$ cat src/rtl/seven_seg_scanner.sv
// Four-digit multiplexed 7-segment scanner sharing one external BCD decoder.
// Double-buffered display value, leading-zero blanking, per-slot anti-ghost guard.
module seven_seg_scanner #(
   parameter int REFRESH_DIV  = 50000,
   parameter int GUARD_CYCLES = 500
) (
   input  logic        clk,
   input  logic        rst_n,
   input  logic        load_valid,
   input  logic [15:0] load_data,
   output logic        load_ready,
   input  logic [3:0]  dp_mask,
   input  logic        lz_blank,
   input  logic        display_en,
   output logic [3:0]  bcd_out,
   input  logic [7:0]  seg_in,
   output logic [7:0]  seg_out,
   output logic [3:0]  digit_an
);

   localparam int CNT_W = (REFRESH_DIV > 1) ? $clog2(REFRESH_DIV) : 1;
   localparam logic [CNT_W-1:0] CNT_LAST  = CNT_W'(REFRESH_DIV - 1);
   localparam logic [CNT_W-1:0] CNT_GUARD = CNT_W'(GUARD_CYCLES);

   logic [CNT_W-1:0] count_q, count_d;
   logic [1:0]       index_q, index_d;
   logic [15:0]      active_q, active_d;
   logic [15:0]      pending_q, pending_d;
   logic             pend_full_q, pend_full_d;
   logic [7:0]       seg_q, seg_d;
   logic [3:0]       an_q, an_d;

   logic             slot_end, frame_end;
   logic             blank3, blank2, blank1;
   logic [3:0]       blank_vec;
   logic             cur_blank;
   logic [3:0]       cur_nib;

   // A digit is blanked only if it and every digit to its left are zero.
   assign blank3    = lz_blank && (active_q[15:12] == 4'd0);
   assign blank2    = blank3 && (active_q[11:8] == 4'd0);
   assign blank1    = blank2 && (active_q[7:4] == 4'd0);
   assign blank_vec = {blank3, blank2, blank1, 1'b0};
   assign cur_blank = blank_vec[index_q];
   assign cur_nib   = active_q[{index_q, 2'b00} +: 4];

   assign bcd_out    = cur_blank ? 4'hF : cur_nib;
   assign load_ready = ~pend_full_q;
   assign seg_out    = seg_q;
   assign digit_an   = an_q;

   assign slot_end  = (count_q == CNT_LAST);
   assign frame_end = slot_end && (index_q == 2'd3);

   always_comb begin
      count_d     = slot_end ? '0 : count_q + 1'b1;
      index_d     = slot_end ? index_q + 2'd1 : index_q;
      active_d    = active_q;
      pending_d   = pending_q;
      pend_full_d = pend_full_q;
      seg_d       = 8'hFF;
      an_d        = 4'hF;

      // Swap only between frames so a value never appears half-updated.
      if (frame_end && pend_full_q) begin
         active_d    = pending_q;
         pend_full_d = 1'b0;
      end else if (load_valid && !pend_full_q) begin
         pending_d   = load_data;
         pend_full_d = 1'b1;
      end

      if (display_en) begin
         seg_d    = seg_in;
         seg_d[7] = seg_in[7] & ~(dp_mask[index_q] & ~cur_blank);
         if (count_q >= CNT_GUARD) begin
            an_d = ~(4'b0001 << index_q);
         end
      end
   end

   always_ff @(posedge clk or negedge rst_n) begin
      if (!rst_n) begin
         count_q     <= '0;
         index_q     <= 2'd0;
         active_q    <= 16'h0000;
         pend_full_q <= 1'b0;
         seg_q       <= 8'hFF;
         an_q        <= 4'hF;
      end else begin
         count_q     <= count_d;
         index_q     <= index_d;
         active_q    <= active_d;
         pend_full_q <= pend_full_d;
         seg_q       <= seg_d;
         an_q        <= an_d;
      end
   end

   // Pending data is qualified by pend_full_q, so it needs no reset.
   always_ff @(posedge clk) begin
      pending_q <= pending_d;
   end

endmodule

$ cat config.mk
export PLATFORM = ihp-sg13g2
export DESIGN_NAME = seven_seg_scanner
export DESIGN_NICKNAME = d
export VERILOG_FILES = /design/src/rtl/seven_seg_scanner.sv
export SDC_FILE = /design/constraint.sdc
export NUM_CORES = 1
export LEC_CHECK = 0
export BUFFER_PORTS_ARGS = -buffer_cell sg13g2_buf_2
export CAP_MARGIN = 15
export CORE_UTILIZATION = 57
export CTS_BUF_LIST = sg13g2_buf_4
export CTS_CLUSTER_SIZE = 6
export DETAILED_ROUTE_END_ITERATION = 10
export GPL_ROUTABILITY_DRIVEN = 0
export PLACE_DENSITY = 0.86
export SYNTH_ARGS = -nofsm -noshare
export SYNTH_HDL_FRONTEND = slang
export SYNTH_SLANG_ARGS = --single-unit
$ cat constraint.sdc
create_clock -name clk -period 1.3 [get_ports clk]
set_input_delay 0.13 -clock clk [delete_from_list [all_inputs] [get_ports clk]]
set_output_delay 0.13 -clock clk [all_outputs]
set_load 0.05 [all_outputs]
==> impl_metrics.json, run 1 <==
{
  "ant_nets": 0,
  "hold_viol_final": 0,
  "ys_types": 28,
  "ctsLongestPathBuffers": 2,
  "start_kind": "flip-flop",
  "relSlewSlack_pct": 85.2,
  "hold_end": "pending_q[4]",
  "clock_latency_ns": 0.28,
  "drt-pass1-iter-count": 4,
  "overflow": 0,
  "hold_path_depth": 2,
  "grt.total_usage_pct": 7.21,
  "drive_gt1_share_pct": 25.2,
  "clk_pin_slew_worst_paths_ns": 0.04,
  "routed_wl_um": 8390,
  "min_from": "load_data[4]",
  "r2r-start": "active_q[10]",
  "peakVddDrop_mv": 4.57,
  "die_w_um": 128,
  "maxCapViolations": 0,
  "num-fill-cells": 337,
  "pre_cts_slack_ns": 0.0100,
  "htreeDepth": 4,
  "nWellTaps": 0,
  "synth-seq-area-share_pct": 62.4,
  "clock_skew_ns": 0.00658,
  "cts_tree": "done",
  "n_antenna_cell": 0,
  "violations": "max-fanout violations, negative setup slack",
  "p_per_area_mw_per_mm2": 607,
  "hpwl_um": 5940,
  "rows": 24,
  "grt_max_degree": 17,
  "drc": 0,
  "final_common_cell": "dfrbpq_1",
  "worst_pin_slew_ns": 0.372,
  "core_mm2": 0.00840,
  "synthCells": 213,
  "cts_sinks": 63,
  "netlist_area_mm2": 0.00494,
  "port_buffers": 49,
  "cts_buffers": 17,
  "r2r-end": "seg_out[7]",
  "status": "finished with violations",
  "rsz0062_at_grt": "true",
  "grt_first_pass_wirelength_um": 12500,
  "area_growth_pct": 24.9,
  "nNetsFinal": 364,
  "wl_per_cell_um": 25.4,
  "min_period_ns": 1.31,
  "antenna_found_initial": 0,
  "arrival_ns": 1.18,
  "hp-class": "input pin to flip-flop",
  "start_util_pct": 58.8,
  "syn_avg_cell_area_um2": 23.2,
  "setup_viol": 1,
  "end_kind": "output pin",
  "synth_seq_cells": 63,
  "die-area_mm2": 0.0164,
  "crit_required_ns": 1.17,
  "drt_iter0_drc": 97,
  "cts_root_buf": "buf_4",
  "r2r_cells": 11,
  "vias": 1865,
  "final_cell_mix": "dfrbpq_1 (61), buf_2 (52), mux2_1 (33), buf_1 (25), inv_1 (21)",
  "drv_fanout": 1,
  "die_h_um": 128,
  "reg2reg_slack_ns": 0.03,
  "yosys_warnings": 1,
  "leakagePower_uw": 0.186,
  "crit_type": "flip-flop to output pin",
  "fin_crit_sh_pct": 100,
  "fmaxAchievable_mhz": 765,
  "whs_ns": 0.0406,
  "grt_pass1_vias": 1959,
  "via_per_inst": 5.65,
  "ios": 50,
  "fin_ws_ns": -0.00644,
  "drv_slew": 0,
  "crit_fanout": 4
}
worst max-delay path, stage by stage, from the launching register on:
cell and delay [ns]:
dfrbpq_1 0.21, nor4_2 0.17, nand3_1 0.16, a21oi_2 0.13
or2_1 0.12, buf_8 0.10
metrics by stage:
stage	area (um^2)	power (uW)	util, %	setup TNS [ns]	cells
after floorplan	5050	2790	-	0	228
after global placement	5600	2870	66.6	0	293
after detailed placement	5600	2880	66.6	0	293
after CTS	6060	3760	72.2	0	326
after global routing	6170	3860	73.5	-0.422	330
final	6170	3750	73.5	-0.00644	330
metal layers:
metal / wire (um) / part of all wire (%) / global-route usage (%) / up-vias
Metal2: 4680 / 56 / 19.2 / 830
Metal1: - / - / - / 1008
Metal4: 134 / 1.6 / 0 / 0
Metal5: 0 / 0 / 0 / -
Metal3: 3570 / 43 / 10.6 / 27
synth_stat cells, drive strengths merged:
cell     n  area share, %
nor3     7            1.3
dfrbpq  63             62
mux4     5            3.9
nor2b    8            1.5
nand2    7            1.0
o21ai    3           0.55
tiehi    1           0.15
nor4     6            1.5
nand3    9            1.7
or4      2           0.59
and2     2           0.37
xor2     3           0.88
a221oi   1           0.29
nand4    5            1.1
nand2b   2           0.37
nor2     8            1.2
a21oi    3           0.55
inv     20            2.2
and4     1           0.29
buf      6            1.4
mux2    33             12
xnor2   12            3.5
or2      6            1.1
worst max-delay path by stage:
stage	end	cells past startpoint	start	slack [ns]
5_1_grt	bcd_out[1]	5	active_q[11]	-0.11
6_report	bcd_out[1]	5	active_q[10]	-0.006
4_1_cts	bcd_out[0]	5	active_q[14]	0.002
2_1_floorplan	active_q[12]	6	count_q[2]	0.16
3_5_place_dp	active_q[10]	5	count_q[0]	0.01
3_3_place_gp	active_q[12]	5	count_q[2]	0.06
cell type report:
class                           instances  area (um^2)  area share (%)
Clock buffer                           17          247            4.00
Clock inverter                          1         5.44          0.0882
Inverter                               20          109            1.76
Multi-Input combinational cell        123         1710            27.8
Sequential cell                        63         3090            50.0
Tie cell                               16          116            1.88
Timing Repair Buffer                   90          893            14.5
where the power goes:
part / internal [uW] / switching (uW)
Clock: 476 / 411
Sequential: 2680 / 24.1
Combinational: 84.2 / 71.9
Total: 3240 / 507
state kept, by name, indices dropped and copies added, names as in the netlist:
register     flops
active_q        16
count_q         16
pending_q       16
seg_out          8
digit_an         4
index_q          2
pend_full_q      1
kinds of logic (layout without fill, tap and decap cells):
logic type,after synthesis,after routing,synth area share (%)
AO/OA/AOI/OAI,7,7,1.40
other,1,16,0.147
multiplexers,38,38,16.0
XOR/XNOR,15,15,4.41
AND/OR/NAND/NOR,63,63,12.0
flip-flops,63,63,62.4
buffers and inverters,26,128,3.60
repair_timing:
action	CTS	global route
pin swaps	1	11
endpoints found under the setup margin	12	23
hold buffers	7	1
gates resized for setup	6	12
hold endpoints to repair	7	2
setup buffers	8	4
Power figures use the tool's default switching activity.
==> inputs of run 2 (changes only) <==
--- a/config.mk
+++ b/config.mk
@@ -7,12 +7,12 @@
 export LEC_CHECK = 0
 export BUFFER_PORTS_ARGS = -buffer_cell sg13g2_buf_2
 export CAP_MARGIN = 15
-export CORE_UTILIZATION = 57
+export CORE_UTILIZATION = 61
 export CTS_BUF_LIST = sg13g2_buf_4
 export CTS_CLUSTER_SIZE = 6
 export DETAILED_ROUTE_END_ITERATION = 10
 export GPL_ROUTABILITY_DRIVEN = 0
-export PLACE_DENSITY = 0.86
+export PLACE_DENSITY = 0.92
 export SYNTH_ARGS = -nofsm -noshare
 export SYNTH_HDL_FRONTEND = slang
 export SYNTH_SLANG_ARGS = --single-unit
==> constraint.sdc (replaced) <==
create_clock -name clk -period 1.7 [get_ports clk]
set_input_delay 0.17 -clock clk [delete_from_list [all_inputs] [get_ports clk]]
set_output_delay 0.17 -clock clk [all_outputs]
set_load 0.05 [all_outputs]
==> impl_metrics.json, run 2 (same netlist as run 1, synthesis figures left out) <==
{
  "clock_latency_ns": 0.28,
  "port_buffers": 49,
  "p_per_area_mw_per_mm2": 486,
  "maxCapViolations": 0,
  "final_cells": 313,
  "leakagePower_uw": 0.156,
  "crit_type": "flip-flop to output pin",
  "vias": 1835,
  "cpPeakStageDelay_ns": 0.25,
  "violations": "max-fanout violations",
  "min_period_ns": 1.54,
  "die_h_um": 125,
  "htreeDepth": 4,
  "drv_fanout": 1,
  "setup_viol": 0,
  "reg_top3": "active_q x16, count_q x16, pending_q x16",
  "whs_ns": 0.0733,
  "ctsLongestPathBuffers": 2,
  "crit_required_ns": 1.53,
  "rsz0062_at_grt": "false",
  "n_antenna_cell": 0,
  "fmaxAchievable_mhz": 651,
  "area_growth_pct": 19.7,
  "start_util_pct": 63.7,
  "nWellTaps": 0,
  "ant_nets": 0,
  "critPathLaunch": "active_q[8]",
  "grt_max_degree": 17,
  "drv_slew": 0,
  "fin_crit_sh_pct": 90.3,
  "clock_skew_ns": 0.00447,
  "num-fill-cells": 299,
  "worst_pin_slew_ns": 0.376,
  "grt_pass1_vias": 1942,
  "hp-class": "input pin to async pin",
  "grt.total_usage_pct": 7.52,
  "arrival_ns": 1.37,
  "cts_buffers": 17,
  "status": "finished with violations",
  "drive_gt1_share_pct": 21.7,
  "fin_setup_tns_ns": 0,
  "drt-pass1-iter-count": 5,
  "cts_tree": "done",
  "die-area_mm2": 0.0156,
  "p_total_uw": 2880,
  "r2r-start": "count_q[4]",
  "overflow": 0,
  "core_mm2": 0.00776,
  "die_w_um": 125,
  "cts_root_buf": "buf_4",
  "r2r-end": "active_q[4]",
  "drt_iter0_drc": 100,
  "crit_fanout": 4,
  "hold_viol_final": 0,
  "post-route-util_pct": 76.2,
  "rows": 23,
  "end_kind": "output pin",
  "cts_sinks": 63,
  "postCtsSetupBuffers": 0,
  "final_cell_mix": "dfrbpq_1 (63), buf_2 (49), mux2_1 (33), inv_1 (21)",
  "clk_pin_slew_worst_paths_ns": 0.04,
  "ios": 50,
  "crit_path_top_delay_cell": "nor4_1",
  "start_kind": "flip-flop",
  "reg2reg_slack_ns": 0.24,
  "antenna_found_initial": 0,
  "r2r_cells": 5,
  "relSlewSlack_pct": 85.0,
  "final_common_cell": "dfrbpq_1",
  "drc": 0,
  "routed_wl_um": 8080,
  "worstPathCellList": "nor4_1, nand3_1, a21oi_1, or2_1, buf_2",
  "hpwl_um": 6080,
  "peakVddDrop_mv": 4.11,
  "grt_first_pass_wirelength_um": 12500,
  "wl_per_cell_um": 25.8,
  "nNetsFinal": 347,
  "place_inst": 288,
  "via_per_inst": 5.86,
  "crit_end": "bcd_out[3]"
}
-- run 2: cell count changes in the layout (fill, tap and decap cells not counted), sizes merged --
cell         delta
dlygate4sd3     -1
buf            -16
-- run 2: area by class of cell --
type | count | area, um^2 | area share (%)
Clock inverter | 1 | 5.44 | 0.0920
Inverter | 20 | 109 | 1.84
Clock buffer | 17 | 247 | 4.17
Timing Repair Buffer | 73 | 682 | 11.5
Tie cell | 16 | 116 | 1.96
Sequential cell | 63 | 3090 | 52.2
Multi-Input combinational cell | 123 | 1670 | 28.2
-- run 2: stage by stage --
stage	cell area (um^2)	setup WS, ns
floorplan	5050	0.555
CTS	5900	0.169
detailed placement	5550	0.272
global placement	5550	0.371
finish	5920	0.165
global route	5920	0.000784
-- run 2: power by group --
| group | internal (uW) | total, uW | switching, uW |
|---|---|---|---|
| sequential | 2050 | 2070 | 20.6 |
| combinational | 62.2 | 118 | 55.8 |
| clock | 364 | 689 | 325 |
| total | 2480 | 2880 | 402 |
-- run 2: worst min path at each step --
stage	slack [ns]	endpoint	cells past startpoint
2_1_floorplan	0.22	seg_out[0]	1
3_3_place_gp	0.28	seg_out[3]	2
3_5_place_dp	0.28	seg_out[0]	2
4_1_cts	0.002	seg_out[1]	2
5_1_grt	0.04	count_q[6]	1
6_report	0.07	count_q[6]	1
-- run 2: what timing repair did --
| item | CTS | global route |
|---|---|---|
| hold buffers | 6 | 1 |
| resized for setup | 0 | 0 |
| endpoints found under the hold margin | 6 | 1 |
-- run 2: metal layers --
metal   GRT usage (%)  vias to the layer above  routed length, um
Metal2           20.0                      812               4570
Metal3           11.2                       43               3320
Metal1              -                      980                  -
Metal4              0                        0                191
Metal5              0                        -                  0
-- run 2: worst max-delay path, delay by kind of cell (launching register included) --
| kind | cells | cell delay (ns) |
|---|---|---|
| buf+inv | 1 | 0.16 |
| simple gates | 3 | 0.56 |
| compound gates | 1 | 0.17 |
| flops | 1 | 0.21 |
==> inputs of run 3 (changes only) <==
--- a/config.mk
+++ b/config.mk
@@ -13,6 +13,7 @@
 export DETAILED_ROUTE_END_ITERATION = 10
 export GPL_ROUTABILITY_DRIVEN = 0
 export PLACE_DENSITY = 0.92
+export RECOVER_POWER = 50
 export SYNTH_ARGS = -nofsm -noshare
 export SYNTH_HDL_FRONTEND = slang
 export SYNTH_SLANG_ARGS = --single-unit
==> impl_metrics.json, run 3 (same netlist as run 1, synthesis figures left out) <==
{
  "clock_skew_ns": 0.00389,
  "wl_per_cell_um": 25.8,
  "crit_type": "flip-flop to output pin",
  "n_antenna_cell": 0,
  "ant_nets": 0,
  "end_kind": "output pin",
  "nNetsFinal": 347,
  "clk_pin_slew_worst_paths_ns": 0.04,
  "drt-pass1-iter-count": 4,
  "leakagePower_uw": 0.156,
  "hold_viol_final": 0,
  "r2r_cells": 5,
  "clock_latency_ns": 0.27,
  "fin_crit_sh_pct": 91.7,
  "nWellTaps": 0,
  "routed_wl_um": 8080,
  "violations": "max-fanout violations",
  "worst_pin_slew_ns": 0.378,
  "die-area_mm2": 0.0156,
  "vias": 1848,
  "p_total_uw": 2880,
  "overflow": 0,
  "hp-class": "input pin to flip-flop",
  "post-route-util_pct": 76.1,
  "cts_root_buf": "buf_4",
  "peakVddDrop_mv": 4.11,
  "maxCapViolations": 0,
  "via_per_inst": 5.90,
  "rsz0062_at_grt": "false",
  "grt.total_usage_pct": 7.52,
  "grt_pass1_vias": 1942,
  "htreeDepth": 4,
  "start_util_pct": 63.7,
  "fin_ws_ns": 0.142,
  "crit_required_ns": 1.53,
  "cts_tree": "done",
  "fmaxAchievable_mhz": 642,
  "hold_path_depth": 2,
  "core_mm2": 0.00776,
  "die_w_um": 125,
  "ios": 50,
  "final_cell_mix": "dfrbpq_1 (63), buf_2 (43), mux2_1 (33), buf_1 (23), inv_1 (21)",
  "start_kind": "flip-flop",
  "final_common_cell": "dfrbpq_1",
  "ctsLongestPathBuffers": 2,
  "antenna_found_initial": 0,
  "drt_iter0_drc": 106,
  "min_period_ns": 1.56,
  "reg_top3": "active_q x16, count_q x16, pending_q x16",
  "fin_setup_tns_ns": 0,
  "cts_sinks": 63,
  "relSlewSlack_pct": 84.9,
  "grt_first_pass_wirelength_um": 12500,
  "die_h_um": 125,
  "area_growth_pct": 19.5,
  "drv_fanout": 1,
  "arrival_ns": 1.39,
  "num-fill-cells": 301,
  "cts_buffers": 17,
  "drive_gt1_share_pct": 19.8,
  "drc": 0,
  "drv_slew": 0,
  "rows": 23,
  "grt_max_degree": 17,
  "status": "finished with violations",
  "p_per_area_mw_per_mm2": 487,
  "hpwl_um": 6080,
  "port_buffers": 49,
  "pre_cts_slack_ns": 0.272,
  "setup_viol": 0,
  "crit_fanout": 4
}
-- run 3: repair_timing --
action | in CTS | in global routing
setup buffers | 0 | 0
resized for setup | 0 | 0
hold endpoints to repair | 6 | 1
hold buffers | 6 | 1
-- run 3: final timing paths --
check | startpoint | end | slack (ns)
hold / removal | load_data[3] | pending_q[3] | 0.08
max in group asynchronous | rst_n | seg_out[2] | 1.06
setup / recovery | active_q[8] | bcd_out[3] | 0.14
setup reg to reg | count_q[4] | active_q[4] | 0.24
hold reg to reg | count_q[3] | count_q[3] | 0.31
min in group asynchronous | rst_n | count_q[6] | 0.10
-- run 3: metrics by stage --
stage                     cell area [um^2]  hold WS (ns)  cells
after floorplan                       5050         0.223    228
after global placement                5550         0.281    288
after detailed placement              5550         0.281    288
after CTS                             5900       0.00247    312
after global routing                  5910        0.0539    313
final                                 5910        0.0829    313
-- run 3: report_power, final --
| part | internal [uW] | switching [uW] |
|---|---|---|
| sequential | 2050 | 20.4 |
| clock | 364 | 324 |
| combinational | 61.1 | 55.5 |
| total | 2480 | 400 |
-- run 3: layout make-up --
cell class / instances / area, um^2 / share of cell area, %
Sequential cell: 63 / 3090 / 52.3
Timing Repair Buffer: 73 / 671 / 11.4
Clock inverter: 1 / 5.44 / 0.0922
Clock buffer: 17 / 247 / 4.18
Multi-Input combinational cell: 123 / 1670 / 28.3
Tie cell: 16 / 116 / 1.97
Inverter: 20 / 109 / 1.84
-- run 3: metal layers --
| metal | vias to the layer above | global-route usage, % | wire (um) |
|---|---|---|---|
| Metal2 | 824 | 20.0 | 4510 |
| Metal1 | 978 | - | - |
| Metal3 | 46 | 11.2 | 3320 |
| Metal5 | - | 0 | 0 |
| Metal4 | 0 | 0 | 251 |
-- run 3: worst max-delay path, stage by stage (launching register included) --
cell and delay [ns]:
dfrbpq_1 0.21, nor4_1 0.25, nand3_1 0.17, a21oi_1 0.17, or2_1 0.15, buf_2 0.16
